--- config.mk ---
export PLATFORM = asap7
export DESIGN_NAME = kernel_rowbuf_ctrl
export DESIGN_NICKNAME = d
export VERILOG_FILES = /design/src/rtl/kernel_rowbuf_ctrl.sv
export SDC_FILE = /design/constraint.sdc
export NUM_CORES = 1
export LEC_CHECK = 0
export BUFFER_PORTS_ARGS = -buffer_cell BUFx2_ASAP7_75t_R
export CAP_MARGIN = 20
export CORE_UTILIZATION = 53
export CORNER = TC
export CTS_CLUSTER_SIZE = 25
export DETAILED_ROUTE_END_ITERATION = 6
export PLACE_DENSITY_LB_ADDON = 0.12
export SYNTH_ARGS = -nofsm -noshare
export SYNTH_HDL_FRONTEND = slang
export SYNTH_SLANG_ARGS = --single-unit
--- constraint.sdc ---
# times in ps, capacitances in fF
create_clock -name clk -period 480 [get_ports clk]
set_input_delay 48 -clock clk [delete_from_list [all_inputs] [get_ports clk]]
set_output_delay 48 -clock clk [all_outputs]
set_load 10 [all_outputs]
--- src/rtl/kernel_rowbuf_ctrl.sv ---
// Sequencing controller for a KERNEL_SIZE x KERNEL_SIZE window over KERNEL_SIZE-1 row buffers.
// Rotates a write pointer across the buffers and frames the border-trimmed output stream.
`timescale 1ns/1ps

`ifndef DTYPE_WIDTH
`define DTYPE_WIDTH        8
`define DTYPE_FRAME_START  8'h01
`define DTYPE_FRAME_END    8'h02
`define DTYPE_ROW_START    8'h04
`define DTYPE_ROW_END      8'h08
`define DTYPE_PIXEL_MASK   8'h70
`define DTYPE_HEADER       8'h80
`endif

module kernel_rowbuf_ctrl #(
    parameter int KERNEL_SIZE    = 3,
    parameter int NUM_COLS_WIDTH = 11,
    parameter int MAX_COLS       = 1288,
    parameter int NUM_ROWS_WIDTH = 11
) (
    input  logic                      clk,
    input  logic                      resetb,
    input  logic                      dvi,
    input  logic [`DTYPE_WIDTH-1:0]   dtypei,
    input  logic                      clr_err,
    output logic [NUM_COLS_WIDTH-1:0] col_addr,
    output logic [KERNEL_SIZE-2:0]    buf_we,
    output logic [2:0]                rd_base,
    output logic                      kernel_shift,
    output logic                      dvo,
    output logic [`DTYPE_WIDTH-1:0]   dtypeo,
    output logic [NUM_COLS_WIDTH-1:0] out_cols,
    output logic [NUM_ROWS_WIDTH-1:0] out_rows,
    output logic                      err_overflow,
    output logic                      err_len,
    output logic                      err_proto,
    output logic [1:0]                state_dbg
);

    localparam int NBUF = KERNEL_SIZE - 1;
    localparam logic [NUM_COLS_WIDTH-1:0] MAX_COLS_V = NUM_COLS_WIDTH'(MAX_COLS);
    localparam logic [NUM_COLS_WIDTH-1:0] TRIM_C     = NUM_COLS_WIDTH'(KERNEL_SIZE - 1);
    localparam logic [NUM_ROWS_WIDTH-1:0] TRIM_R     = NUM_ROWS_WIDTH'(KERNEL_SIZE - 1);
    localparam logic [2:0]                LAST_PTR   = 3'(NBUF - 1);

    typedef enum logic [1:0] {
        S_IDLE = 2'd0,
        S_GAP  = 2'd1,
        S_ROW  = 2'd2
    } state_t;

    state_t                    state;
    logic [2:0]                wr_ptr;
    logic [NUM_ROWS_WIDTH-1:0] row_cnt;
    logic [NUM_COLS_WIDTH-1:0] row0_len;

    logic is_pix, is_fs, is_fe, is_rs, is_re;
    logic in_row, pix_acc, col_ok, valid_row, valid_col, dvo_nx;

    // Handshake: there is no backpressure; a token is consumed in every cycle where dvi=1.
    assign is_pix    = |(dtypei & `DTYPE_PIXEL_MASK);
    assign is_fs     = (dtypei == `DTYPE_FRAME_START);
    assign is_fe     = (dtypei == `DTYPE_FRAME_END);
    assign is_rs     = (dtypei == `DTYPE_ROW_START);
    assign is_re     = (dtypei == `DTYPE_ROW_END);
    assign in_row    = (state == S_ROW);
    assign pix_acc   = dvi && is_pix && in_row;
    assign col_ok    = (col_addr < MAX_COLS_V);
    assign valid_row = (row_cnt >= TRIM_R);
    assign valid_col = (col_addr >= TRIM_C);

    assign kernel_shift = pix_acc;
    assign rd_base      = wr_ptr;
    assign state_dbg    = state;

    always_comb begin
        buf_we = '0;
        for (int i = 0; i < NBUF; i++) begin
            if (wr_ptr == 3'(i)) buf_we[i] = pix_acc && col_ok;
        end
    end

    // Tokens that are ignored as protocol violations keep plain dvi framing.
    always_comb begin
        dvo_nx = dvi;
        if (is_pix && in_row)
            dvo_nx = dvi && valid_row && valid_col;
        else if (is_rs && (state != S_IDLE))
            dvo_nx = dvi && valid_row;
        else if (is_re && in_row)
            dvo_nx = dvi && valid_row;
    end

    always_ff @(posedge clk) begin
        if (!resetb) begin
            state        <= S_IDLE;
            col_addr     <= '0;
            wr_ptr       <= '0;
            row_cnt      <= '0;
            row0_len     <= '0;
            dvo          <= 1'b0;
            dtypeo       <= '0;
            out_cols     <= '0;
            out_rows     <= '0;
            err_overflow <= 1'b0;
            err_len      <= 1'b0;
            err_proto    <= 1'b0;
        end else begin
            dtypeo <= dtypei;
            dvo    <= dvo_nx;
            // A clear is overridden by a set in the same cycle below.
            if (clr_err) begin
                err_overflow <= 1'b0;
                err_len      <= 1'b0;
                err_proto    <= 1'b0;
            end
            if (dvi) begin
                if (is_pix) begin
                    if (in_row) begin
                        if (col_ok) col_addr <= col_addr + 1'b1;
                        else        err_overflow <= 1'b1;
                    end else begin
                        err_proto <= 1'b1;
                    end
                end else if (is_fs) begin
                    if (state != S_IDLE) err_proto <= 1'b1;
                    state   <= S_GAP;
                    row_cnt <= '0;
                    wr_ptr  <= '0;
                end else if (is_rs) begin
                    if (state == S_IDLE) begin
                        err_proto <= 1'b1;
                    end else begin
                        if (in_row) err_proto <= 1'b1;
                        state    <= S_ROW;
                        col_addr <= '0;
                    end
                end else if (is_re) begin
                    if (in_row) begin
                        state  <= S_GAP;
                        wr_ptr <= (wr_ptr == LAST_PTR) ? 3'd0 : wr_ptr + 3'd1;
                        if (row_cnt != '1) row_cnt <= row_cnt + 1'b1;
                        if (row_cnt == '0)
                            row0_len <= col_addr;
                        else if (col_addr != row0_len)
                            err_len <= 1'b1;
                    end else begin
                        err_proto <= 1'b1;
                    end
                end else if (is_fe) begin
                    if (state == S_GAP) begin
                        state    <= S_IDLE;
                        out_cols <= (row0_len > TRIM_C) ? row0_len - TRIM_C : '0;
                        out_rows <= (row_cnt > TRIM_R) ? row_cnt - TRIM_R : '0;
                    end else begin
                        err_proto <= 1'b1;
                        state     <= S_IDLE;
                    end
                end
            end
        end
    end

endmodule

=== Word level (Yosys, flattened, before mapping) ===
Cells that the tools add are included.

* Add/subtract/negate cells: 5
* Multiply operators: 0
* Div/mod/pow operators: 0
* $lt $le $gt $ge: 5
* Eq/ne operators: 16
* Shifts and indexed selects: 0
* Multiplexer cells: 55
* Bitwise logic cells: 4
* Reduce and logical (&&, ||, !) cells: 24

{| class="wikitable"
|+ Operators by type and width
! operator !! count
|-
| $mux 11 || 13
|-
| $mux 1 || 31
|-
| $add 11x1->11 const B || 2
|-
| $ge 11x2->1 const B || 2
|-
| $gt 11x2->1 const B || 2
|-
| $sub 11x2->11 const B || 2
|-
| $mux 3 || 5
|-
| $reduce_and 7->1 || 2
|-
| $mux 2 || 6
|-
| $reduce_and 6->1 || 2
|-
| $logic_not 11->1 || 1
|-
| $lt 11x11->1 const B || 1
|-
| $ne 11x11->1 || 1
|-
| $ne 11x11->1 const B || 1
|-
| $reduce_and 5->1 || 2
|-
| $reduce_bool 2->1 || 5
|-
| $eq 8x1->1 const B || 1
|-
| $eq 8x2->1 const B || 1
|-
| $eq 8x3->1 const B || 1
|-
| $eq 8x4->1 const B || 1
|-
| $logic_and 1x1->1 || 8
|-
| $ne 2x2->1 const B || 3
|-
| $ne 2x1->1 const B || 2
|-
| $ne 4x3->1 const B || 1
|-
| other kinds (10) || 13
|}

* Register bits: 72
* Bits in latches: 0
* RAM bits: 0
* ROM bits: 0
* Input bits: 12
* Output and inout bits: 53
* Word-level logic and storage cells: 121
* Memories kept: 0

=== Logic depth before layout (Yosys ltp) ===
Gate-level depths: netlist (run 1).

* Word-level depth: 9
* Gate-level depth with buffers: 8

=== Worst setup path after synthesis (run 1) ===
No wires, ideal clock.

* Path type: register -> output
* Start: reg state[0] (netlist: state_dbg[0])
* End: out buf_we[0]
* Data arrival time: 278.7 ps
* Data required time: 432.0 ps
* Path slack: 153.3 ps
* Stages on the path, launching flop included: 6
* Buffers on the path: 1
* Path through: DFFHQNx1 -> BUFx2 -> INVx1 -> OR4x1 -> NOR2x1 -> AND4x1

* Cells in the longest elaborated chain, start to end: 4

{| class="wikitable"
|+ Ends and longest elaborated chain
! item !! RTL line !! source
|-
| from (decl) || 52 || <nowiki>state_t state;</nowiki>
|-
| from (signal assigned) || 96 || <nowiki>state <= S_IDLE;</nowiki>
|-
| from (signal assigned) || 127 || <nowiki>state <= S_GAP;</nowiki>
|-
| from (signal assigned) || 135 || <nowiki>state <= S_ROW;</nowiki>
|-
| $eq 2x2->1 || 66 || <nowiki>assign in_row = (state == S_ROW);</nowiki>
|-
| $logic_and 1x1->1 || 67 || <nowiki>assign pix_acc = dvi && is_pix && in_row;</nowiki>
|-
| $logic_and 1x1->1 || 79 || <nowiki>if (wr_ptr == 3'(i)) buf_we[i] = pix_acc && col_ok;</nowiki>
|-
| $mux 1 || 79 ||
|-
| to (decl) || 27 || <nowiki>output logic [KERNEL_SIZE-2:0] buf_we,</nowiki>
|}

No other way between the ends.

=== Worst setup path after layout (run 1) ===
* Start: reg col_addr[5]
* End: out buf_we[0]

* Cells in the longest elaborated chain, start to end: 3

{| class="wikitable"
|+ Ends and longest elaborated chain
! item !! RTL line !! source
|-
| from (decl) || 26 || <nowiki>output logic [NUM_COLS_WIDTH-1:0] col_addr,</nowiki>
|-
| from (signal assigned) || 120 || <nowiki>if (col_ok) col_addr <= col_addr + 1'b1;</nowiki>
|-
| $lt 11x11->1 || 68 || <nowiki>assign col_ok = (col_addr < MAX_COLS_V);</nowiki>
|-
| $logic_and 1x1->1 || 79 ||
|-
| $mux 1 || 79 ||
|}

No other way between the ends.

==> results of run 1 <==
==> state kept, by name (all words and copies together), names as in the netlist <==
register	flops
rd_base	3
out_cols	11
col_addr	11
err_overflow	1
out_rows	11
row_cnt	11
err_len	1
dvo	1
dtypeo	8
row0_len	11
state_dbg	2
err_proto	1
==> routing by layer <==
| layer | up-vias | share of wire |
|---|---|---|
| M7 | - | 0 |
| M6 | 0 | 0 |
| M5 | 0 | 0.031 |
| M4 | 41 | 0.091 |
| M3 | 232 | 0.44 |
| M2 | 2316 | 0.44 |
| M1 | 1775 | - |
==> per-stage QoR <==
| step | cell area [um2] | setup WS (ps) | power (mW) | std cells |
|---|---|---|---|---|
| 2_1_floorplan | 61.2 | 153 | 0.199 | 502 |
| 3_3_place_gp | 65.1 | 119 | 0.204 | 605 |
| 6_report | 66.5 | 91.6 | 0.304 | 619 |
| 5_1_grt | 66.5 | 79.5 | 0.311 | 619 |
| 3_5_place_dp | 65.1 | 115 | 0.204 | 605 |
| 4_1_cts | 66.5 | 89.4 | 0.305 | 619 |
==> area by class of cell <==
class	instances	area, um2	share of cell area
Inverter	82	3.59	0.0539
Sequential cell	72	21.0	0.316
Multi-Input combinational cell	307	33.4	0.502
Clock buffer	14	1.41	0.0213
Tap cell	78	2.27	0.0342
Timing Repair Buffer	66	4.84	0.0728
==> placed cells by master (no fill, tap or decap) <==
cell type,Yosys,layout
AND2x4,2,2
OAI21x1,11,11
BUFx4,0,9
OR2x2,8,8
BUFx2,34,66
AND5x2,2,2
AND3x2,4,4
OR4x1,7,7
AO22x1,2,2
NOR2x1,24,24
BUFx3,5,2
NAND2x1,22,22
OA21x2,31,31
OA211x2,27,27
INVx1,82,82
NAND3x1,3,3
AO221x1,3,3
OR5x1,5,5
XNOR2x2,22,22
DFFHQNx1,72,72
OR3x1,11,11
NOR3x1,4,4
AND3x1,20,20
AO32x1,7,7
AND4x1,20,20
BUFx4f,0,3
AND2x2,29,29
AOI22x1,5,5
AO22x2,2,2
OAI22x1,1,1
AO211x2,1,1
AO21x1,14,14
AOI21x1,10,10
AND5x1,9,9
AOI221x1,1,1
==> cells in the mapped netlist, types with 2 or more instances <==
| cell | count |
|---|---|
| DFFHQNx1 | 72 |
| BUFx3 | 5 |
| AO21x1 | 14 |
| NAND3x1 | 3 |
| AO22x1 | 2 |
| AND3x1 | 20 |
| AND2x4 | 2 |
| OA211x2 | 27 |
| AOI21x1 | 10 |
| INVx1 | 82 |
| OAI21x1 | 11 |
| AO32x1 | 7 |
| OA21x2 | 31 |
| NOR2x1 | 24 |
| AND4x1 | 20 |
| AOI22x1 | 5 |
| OR5x1 | 5 |
| AO221x1 | 3 |
| AND2x2 | 29 |
| NOR3x1 | 4 |
| OR4x1 | 7 |
| AND5x1 | 9 |
| XNOR2x2 | 22 |
| BUFx6f | 2 |
| OR3x1 | 11 |
| BUFx2 | 34 |
| OR2x2 | 8 |
| AO22x2 | 2 |
| AND5x2 | 2 |
| NAND2x1 | 22 |
| AND3x2 | 4 |
==> final timing paths <==
check | from | to | slack, ps | cells after the start
max | col_addr[5] | buf_we[0] | 92 | 5
min | dtypei[2] | dtypeo[2] | 11 | 2
max reg2reg | row_cnt[4] | row0_len[10] | 140 | 6
min reg2reg | out_rows[4] | out_rows[4] | 66 | 3
==> power by group through the flow <==
| stage | clock, mW | sequential (mW) | combinational [mW] |
|---|---|---|---|
| floorplan | 0 | 0.185 | 0.0138 |
| global placement | 0 | 0.185 | 0.0185 |
| detailed placement | 0 | 0.185 | 0.0186 |
| CTS | 0.109 | 0.178 | 0.0187 |
| global route | 0.113 | 0.178 | 0.0193 |
| finish | 0.107 | 0.178 | 0.0186 |
==> critical path: cells and delay by family, from the launching register on <==
family / cells / cell delay, ps
DFF: 1 / 91
buffers and inverters: 1 / 38
AOI/OAI and AO/OA: 1 / 31
and+or+nand+nor: 3 / 115
==> logic make-up after synthesis <==
kind of cell,Yosys count,share of synthesized area
simple gates,170,0.274
flops,72,0.343
compound gates,115,0.214
buf+inv,123,0.111
xor+xnor,22,0.0577
==> results.py, run 1 <==
metrics = {
    "clock_tree": {
        "ctsHoldBuffers": 0,
        "clkTransAtPathRegs_ps": 21,
        "postCtsSetupBuffers": 0,
        "cts_resized": 0,
        "clock_sink_count": 72,
        "cts.path.max_buffers": 2,
        "clk_latency_ps": 62,
        "clock_tree.root_cell": "BUFx4",
        "cts_buffers": 9,
        "h-tree-depth": 3,
        "cts_tree": "built",
    },
    "timing": {
        "tns_ps": 0,
        "maxSlewViolCount": 0,
        "slew_headroom": 0.252,
        "setup_viol": 0,
        "period_minus_slack_ps": 388,
        "fmax_mhz": 2570,
        "holdWs_ps": 11.2,
        "final.period_utilization": 0.809,
        "rsz0062_at_grt": "no",
        "worstMarginPinSlew_ps": 239,
        "fin_skew_ps": 4.06,
        "hold_violations": 0,
    },
    "critical_path": {
        "slowest_stage": "DFFHQNx1",
        "end_kind": "output pin",
        "critPathKind": "reg2out",
        "worst_setup_path_start_kind": "flip-flop",
        "crit_fanout": 9,
        "crit_chain": "AND4x1 > AOI221x1 > NOR2x1 > AND4x1 > BUFx2",
        "crit_path_frequent_cell": "AND4x1",
        "cp.required_ps": 432,
        "cp.arrival_ps": 340,
        "cpPeakStageDelay_ps": 91,
    },
    "synthesis": {
        "syn-cell-area_um2": 61.2,
        "syn_nets": 514,
        "yosysTopAreaCell": "DFFHQNx1",
        "yosys.cell_types.count": 34,
        "syn-mean-instance-area_um2": 0.122,
        "syn_inst": 502,
        "synth_area_leaders": "DFFHQNx1 34%, INVx1 5.9%, XNOR2x2 5.8%",
        "seq_area_frac_synth": 0.343,
        "ys.flop_type": "DFFHQNx1",
        "async_reset_ff_frac": 0,
        "ys_warn_count": 1,
        "synth_top_area_share": 0.343,
        "ys_seq_elements": 72,
    },
    "final_layout": {
        "diodes": 0,
        "drive_above_1_share": 0.384,
        "fin_nets": 550,
        "post-route-util": 0.591,
        "fill_cells": 596,
        "syn_to_final_growth_pct": 8.70,
    },
    "job": {
        "max_cap_violations": 0,
    },
    "grt": {
        "grt_max_degree": 72,
        "grt.m3_usage": 0.147,
        "grt_pass1_vias": 3897,
        "use_m2": 0.212,
        "globalRouteOverflowTotal": 0,
        "grtUsageTotal": 0.0839,
        "grt_pass1_wl_um": 1810,
        "use_m4": 0.0284,
        "top_usage_layer": "M2",
    },
    "floorplanning": {
        "row_count": 39,
        "die_area_um2": 162,
        "die_y_um": 12.7,
        "die_x_um": 12.7,
        "core_area_um2": 113,
        "initial_utilization": 0.544,
        "ios": 65,
    },
    "detailed_routing": {
        "wl_per_cell_um": 1.83,
        "drt_wl_total_um": 1130,
        "viasPerCell": 7.05,
        "wl_m3_um": 494,
        "wl_m4_um": 103,
        "drtPass1Iterations": 4,
        "drt-m2-wl_um": 498,
        "first_iter_violations": 139,
        "drc": 0,
        "vias": 4364,
        "drt.antenna.violating_nets": 0,
    },
    "power_and_ir_drop": {
        "powerDensity_mw_per_mm2": 4560,
        "switching_share": 0.236,
        "switchingPower_uw": 71.6,
        "power_leakage_nw": 68.9,
        "p_clk_frac": 0.353,
        "ir_drop_mv": 2.68,
        "p_int_uw": 232,
        "pwr-share-seq": 0.586,
        "combPwrFrac": 0.061,
    },
    "min_path": {
        "timing.hold.worst.class": "in2reg",
    },
    "placement": {
        "dp_hpwl_um": 837,
        "placement.io_buffers": 64,
        "gp_congestion": 0.586,
    },
    "status": {
        "status": "finished, final reports clean",
    },
}
(Power assumes the default switching activity.)
==> run 2: changes to the inputs <==
==> constraint.sdc (replaced) <==
# times in ps, capacitances in fF
create_clock -name clk -period 350 [get_ports clk]
set_input_delay 35 -clock clk [delete_from_list [all_inputs] [get_ports clk]]
set_output_delay 35 -clock clk [all_outputs]
set_load 10 [all_outputs]
==> run 2 against run 1 <==
Critical endpoint is now buf_we[1]. Critical path depth unchanged. Final area is 3.9% higher. Power increased by 34%. First-iteration DRC count shrank 4.3%. Register-to-register slack worse by 110 ps.
==> results.py, run 2 (synthesis gave the netlist of run 1 again) <==
metrics = {
    "status": {
        "status": "finished, final reports clean",
    },
    "floorplanning": {
        "die_area_um2": 162,
        "die_y_um": 12.7,
        "ios": 65,
        "die_x_um": 12.7,
        "row_count": 39,
        "core_area_um2": 113,
        "initial_utilization": 0.544,
    },
    "power_and_ir_drop": {
        "power_uw": 408,
        "ir_drop_mv": 3.34,
        "powerDensity_mw_per_mm2": 5900,
        "power_leakage_nw": 74.5,
    },
    "timing": {
        "worstMarginPinSlew_ps": 154,
        "period_minus_slack_ps": 330,
        "worst_slack_ps": 20.1,
        "rsz0062_at_grt": "no",
        "tns_ps": 0,
        "fmax_mhz": 3030,
        "hold_violations": 0,
        "slew_headroom": 0.518,
        "maxSlewViolCount": 0,
        "fin_skew_ps": 3.50,
        "setup_viol": 0,
        "final.period_utilization": 0.943,
    },
    "detailed_routing": {
        "drt_wl_total_um": 1170,
        "wl_m3_um": 521,
        "drt-m2-wl_um": 515,
        "drtPass1Iterations": 3,
        "wl_per_cell_um": 1.80,
        "drc": 0,
        "highest_layer": "M5",
        "first_iter_violations": 133,
        "wl_m4_um": 99,
        "viasPerCell": 6.94,
        "vias": 4501,
        "drt.antenna.violating_nets": 0,
    },
    "grt": {
        "grt_pass1_vias": 4120,
        "grtUsageTotal": 0.0881,
        "globalRouteOverflowTotal": 0,
        "grt_max_degree": 48,
        "grt_pass1_wl_um": 1910,
    },
    "final_layout": {
        "fin_nets": 582,
        "syn_to_final_growth_pct": 12.9,
        "layout_commonest_cell": "INVx1",
        "drive_above_1_share": 0.422,
        "diodes": 0,
        "layout_common_cells": "82 x INVx1, 72 x BUFx2, 69 x DFFHQNx1",
    },
    "placement": {
        "dp_hpwl_um": 870,
        "placement.io_buffers": 64,
        "gp_congestion": 0.572,
        "preCtsSetupSlack_ps": 21.4,
    },
    "critical_path": {
        "r2r_cells": 6,
        "critPathKind": "reg2out",
        "slowest_stage": "DFFHQNx2",
        "end_kind": "output pin",
        "crit_chain": "INVx1 > OR4x1 > NOR2x1 > AND4x1 > BUFx2",
        "rrSetupSlack_ps": 25,
        "cp.required_ps": 315,
        "cpPeakStageDelay_ps": 61,
        "worst_setup_path_start_kind": "flip-flop",
        "cp.arrival_ps": 295,
        "crit_fanout": 4,
    },
    "clock_tree": {
        "cts_tree": "built",
        "cts.path.max_buffers": 2,
        "clk_latency_ps": 62,
        "h-tree-depth": 3,
        "clock_sink_count": 72,
        "clock_tree.root_cell": "BUFx4",
        "clkTransAtPathRegs_ps": 21,
        "cts_buffers": 9,
    },
    "job": {
        "max_cap_violations": 0,
    },
    "min_path": {
        "whs_path_depth": 2,
        "timing.hold.worst.class": "in2reg",
    },
}
## run 2: final timing paths
path	start	end
min reg2reg	out_cols[4]	out_cols[4]
max	state_dbg[0]	buf_we[1]
min	dvi	dvo
max reg2reg	row_cnt[5]	row0_len[2]
## run 2: report_power, final
group / switching [mW] / leakage [nW] / internal, mW
combinational: 0.0186 / 57.1 / 0.00863
sequential: 0.000747 / 16.0 / 0.243
clock: 0.0787 / 1.42 / 0.0579
total: 0.0980 / 74.5 / 0.310
## run 2: critical path, delay by kind of cell, from the launching register on
| family | cells | cell delay, ps |
|---|---|---|
| and+or+nand+nor | 3 | 112 |
| DFF | 1 | 61 |
| buffers and inverters | 2 | 59 |
## run 2: repair_timing
item	in CTS	in global routing
resized for setup	3	0
hold buffers	6	2
setup endpoints to repair	2	0
setup buffers	4	0
endpoints found under the hold margin	6	2
## run 2: metrics by stage
stage / hold WS (ps) / cells / instance area, um2 / utilization
after floorplan: 42.0 / 502 / 61.2 / -
after global placement: 62.8 / 625 / 66.9 / 0.594
after detailed placement: 62.7 / 625 / 66.9 / 0.594
after CTS: 0.185 / 647 / 69.0 / 0.613
after global routing: 0.668 / 649 / 69.1 / 0.614
final: 1.89 / 649 / 69.1 / 0.614
## run 2: cell type report
| type | count | area (um2) |
|---|---|---|
| well taps | 78 | 2.27 |
| clock inverters | 1 | 0.0729 |
| inverters | 82 | 3.59 |
| clock buffers | 11 | 1.15 |
| multi-input cells | 307 | 33.4 |
| flip-flops and latches | 72 | 21.0 |
| fillers | 621 | 43.5 |
| repair buffers | 98 | 7.58 |
## run 2: layer usage
| layer | global-route usage | up-vias |
|---|---|---|
| M4 | 0.0250 | 39 |
| M3 | 0.159 | 225 |
| M5 | 0.0301 | 0 |
| M7 | 0 | - |
| M2 | 0.221 | 2400 |
| M1 | - | 1837 |
| M6 | 0 | 0 |
==> run 3: changes to the inputs <==
--- a/config.mk
+++ b/config.mk
@@ -5,7 +5,7 @@
 export SDC_FILE = /design/constraint.sdc
 export NUM_CORES = 1
 export LEC_CHECK = 0
-export BUFFER_PORTS_ARGS = -buffer_cell BUFx2_ASAP7_75t_R
+export BUFFER_PORTS_ARGS = -buffer_cell BUFx3_ASAP7_75t_R
 export CAP_MARGIN = 20
 export CORE_UTILIZATION = 53
 export CORNER = TC
==> run 3 against run 2 <==
Sequential share of layout area decreased by 0.91 points. Critical endpoint unchanged. Count of clock-buffer cells in the layout rose by 3. Fmax down 2.1%. Clock power increased by 23%. Global-route usage about the same. Sequential power barely moved. Hold slack better by 4.0 ps. Non-clock buffer count increased by 8. Final area is 3.1% higher. Core utilization rose by 1.9 points. Flip-flop and latch count is the same. Clock skew rose by 0.67 ps.
==> results.py, run 3 (synthesis gave the netlist of run 1 again) <==
metrics = {
    "detailed_routing": {
        "viasPerCell": 6.93,
        "drt_wl_total_um": 1180,
        "drt.antenna.violating_nets": 0,
        "vias": 4574,
        "wl_per_cell_um": 1.78,
        "drc": 0,
        "first_iter_violations": 91,
        "drtPass1Iterations": 3,
    },
    "final_layout": {
        "syn_to_final_growth_pct": 16.5,
        "design_area_um2": 71.3,
        "fin_nets": 590,
        "diodes": 0,
        "post-route-util": 0.633,
        "drive_above_1_share": 0.436,
        "layout_commonest_cell": "BUFx3",
        "layout_common_cells": "96 x BUFx3, 81 x INVx1, 68 x DFFHQNx1",
    },
    "grt": {
        "grtUsageTotal": 0.0883,
        "grt_pass1_vias": 4017,
        "grt_pass1_wl_um": 1910,
        "globalRouteOverflowTotal": 0,
        "grt_max_degree": 48,
    },
    "timing": {
        "rsz0062_at_grt": "no",
        "fmax_mhz": 2970,
        "worstMarginPinSlew_ps": 114,
        "tns_ps": 0,
        "final.period_utilization": 0.963,
        "setup_viol": 0,
        "slew_headroom": 0.643,
        "maxSlewViolCount": 0,
        "period_minus_slack_ps": 337,
        "worst_slack_ps": 13.0,
        "fin_skew_ps": 4.17,
        "hold_violations": 0,
    },
    "critical_path": {
        "cpPeakStageDelay_ps": 88,
        "slowest_stage": "DFFHQNx1",
        "crit_fanout": 9,
        "worst_setup_path_start_kind": "flip-flop",
        "cp.required_ps": 315,
        "cp.arrival_ps": 302,
        "end_kind": "output pin",
        "crit_chain": "AOI221x1 > NOR2x1 > AND4x1 > BUFx3",
        "critPathTopFamily": "flip-flops",
        "critPathKind": "reg2out",
        "path_buf_inv": 1,
    },
    "job": {
        "max_cap_violations": 0,
    },
    "power_and_ir_drop": {
        "power_uw": 442,
        "ir_drop_mv": 2.89,
        "powerDensity_mw_per_mm2": 6200,
        "power_leakage_nw": 80.5,
    },
    "floorplanning": {
        "initial_utilization": 0.544,
        "die_x_um": 12.7,
        "core_area_um2": 113,
        "die_y_um": 12.7,
        "ios": 65,
        "row_count": 39,
        "die_area_um2": 162,
    },
    "min_path": {
        "timing.hold.worst.class": "in2reg",
    },
    "placement": {
        "placement.io_buffers": 64,
        "dpl_cell_area_um2": 67.9,
        "gp_congestion": 0.576,
        "dp_hpwl_um": 875,
        "preCtsSetupSlack_ps": 32.4,
    },
    "clock_tree": {
        "clock_sink_count": 72,
        "h-tree-depth": 3,
        "cts_tree": "built",
        "clkTransAtPathRegs_ps": 23,
        "clock_tree.root_cell": "BUFx4",
        "cts.path.max_buffers": 2,
        "cts_buffers": 9,
        "clk_latency_ps": 63,
    },
    "status": {
        "status": "finished, final reports clean",
    },
}
## run 3: cell types whose count changed in the layout (fill, tap and decap cells not counted), sizes merged
cell  before  now
BUF      109  120
## run 3: path summary, 6_finish.rpt
check	startpoint	depth (start not counted)	to	slack, ps
worst max-delay path	col_addr[8]	4	buf_we[1]	13
worst max register to register	row_cnt[5]	6	row0_len[2]	25
worst min register to register	out_rows[4]	3	out_rows[4]	66
worst min-delay path	clr_err	3	err_len	6
## run 3: repair_timing
action                                  in CTS  in global routing
resized for setup                            3                  2
hold buffers                                 9                  0
hold endpoints to repair                     9                  0
endpoints found under the setup margin       2                  2
setup buffers                                0                 10
pin swaps                                    0                  1
## run 3: cell type report
type	instances	area (um2)
clock buffer	14	1.68
clock inverter	1	0.0729
fill	606	41.3
inverter	82	3.60
multi-input combinational	307	33.4
sequential	72	21.1
tap	78	2.27
timing repair buffer	106	9.20
## run 3: per-layer routing
layer / up-vias / global-route usage / wire, um
M1: 1856 / - / -
M2: 2438 / 0.228 / 510
M3: 245 / 0.155 / 525
M4: 35 / 0.0308 / 118
M5: 0 / 0.0211 / 24
M6: 0 / 0 / 0
M7: - / 0 / 0
## run 3: metrics by stage
step,hold WS [ps],cells
2_1_floorplan,42.0,502
4_1_cts,4.34,650
5_1_grt,2.76,660
6_report,5.90,660
3_3_place_gp,60.4,626
3_5_place_dp,60.4,626
## run 3: worst reg2reg max path, stage delays in order, from the launching register on
cell and delay [ps]:
DFFHQNx1 79, AND5x2 55, AND3x2 44, AND5x1 44
BUFx3 41, NAND2x1 19, OA211x2 37
## run 3: where the power goes
| group | switching [mW] | total (mW) | internal [mW] | leakage [nW] |
|---|---|---|---|---|
| registers | 0.000719 | 0.244 | 0.243 | 16.0 |
| clock network | 0.0826 | 0.169 | 0.0867 | 2.17 |
| logic | 0.0187 | 0.0291 | 0.0103 | 62.3 |
| total | 0.102 | 0.442 | 0.340 | 80.5 |
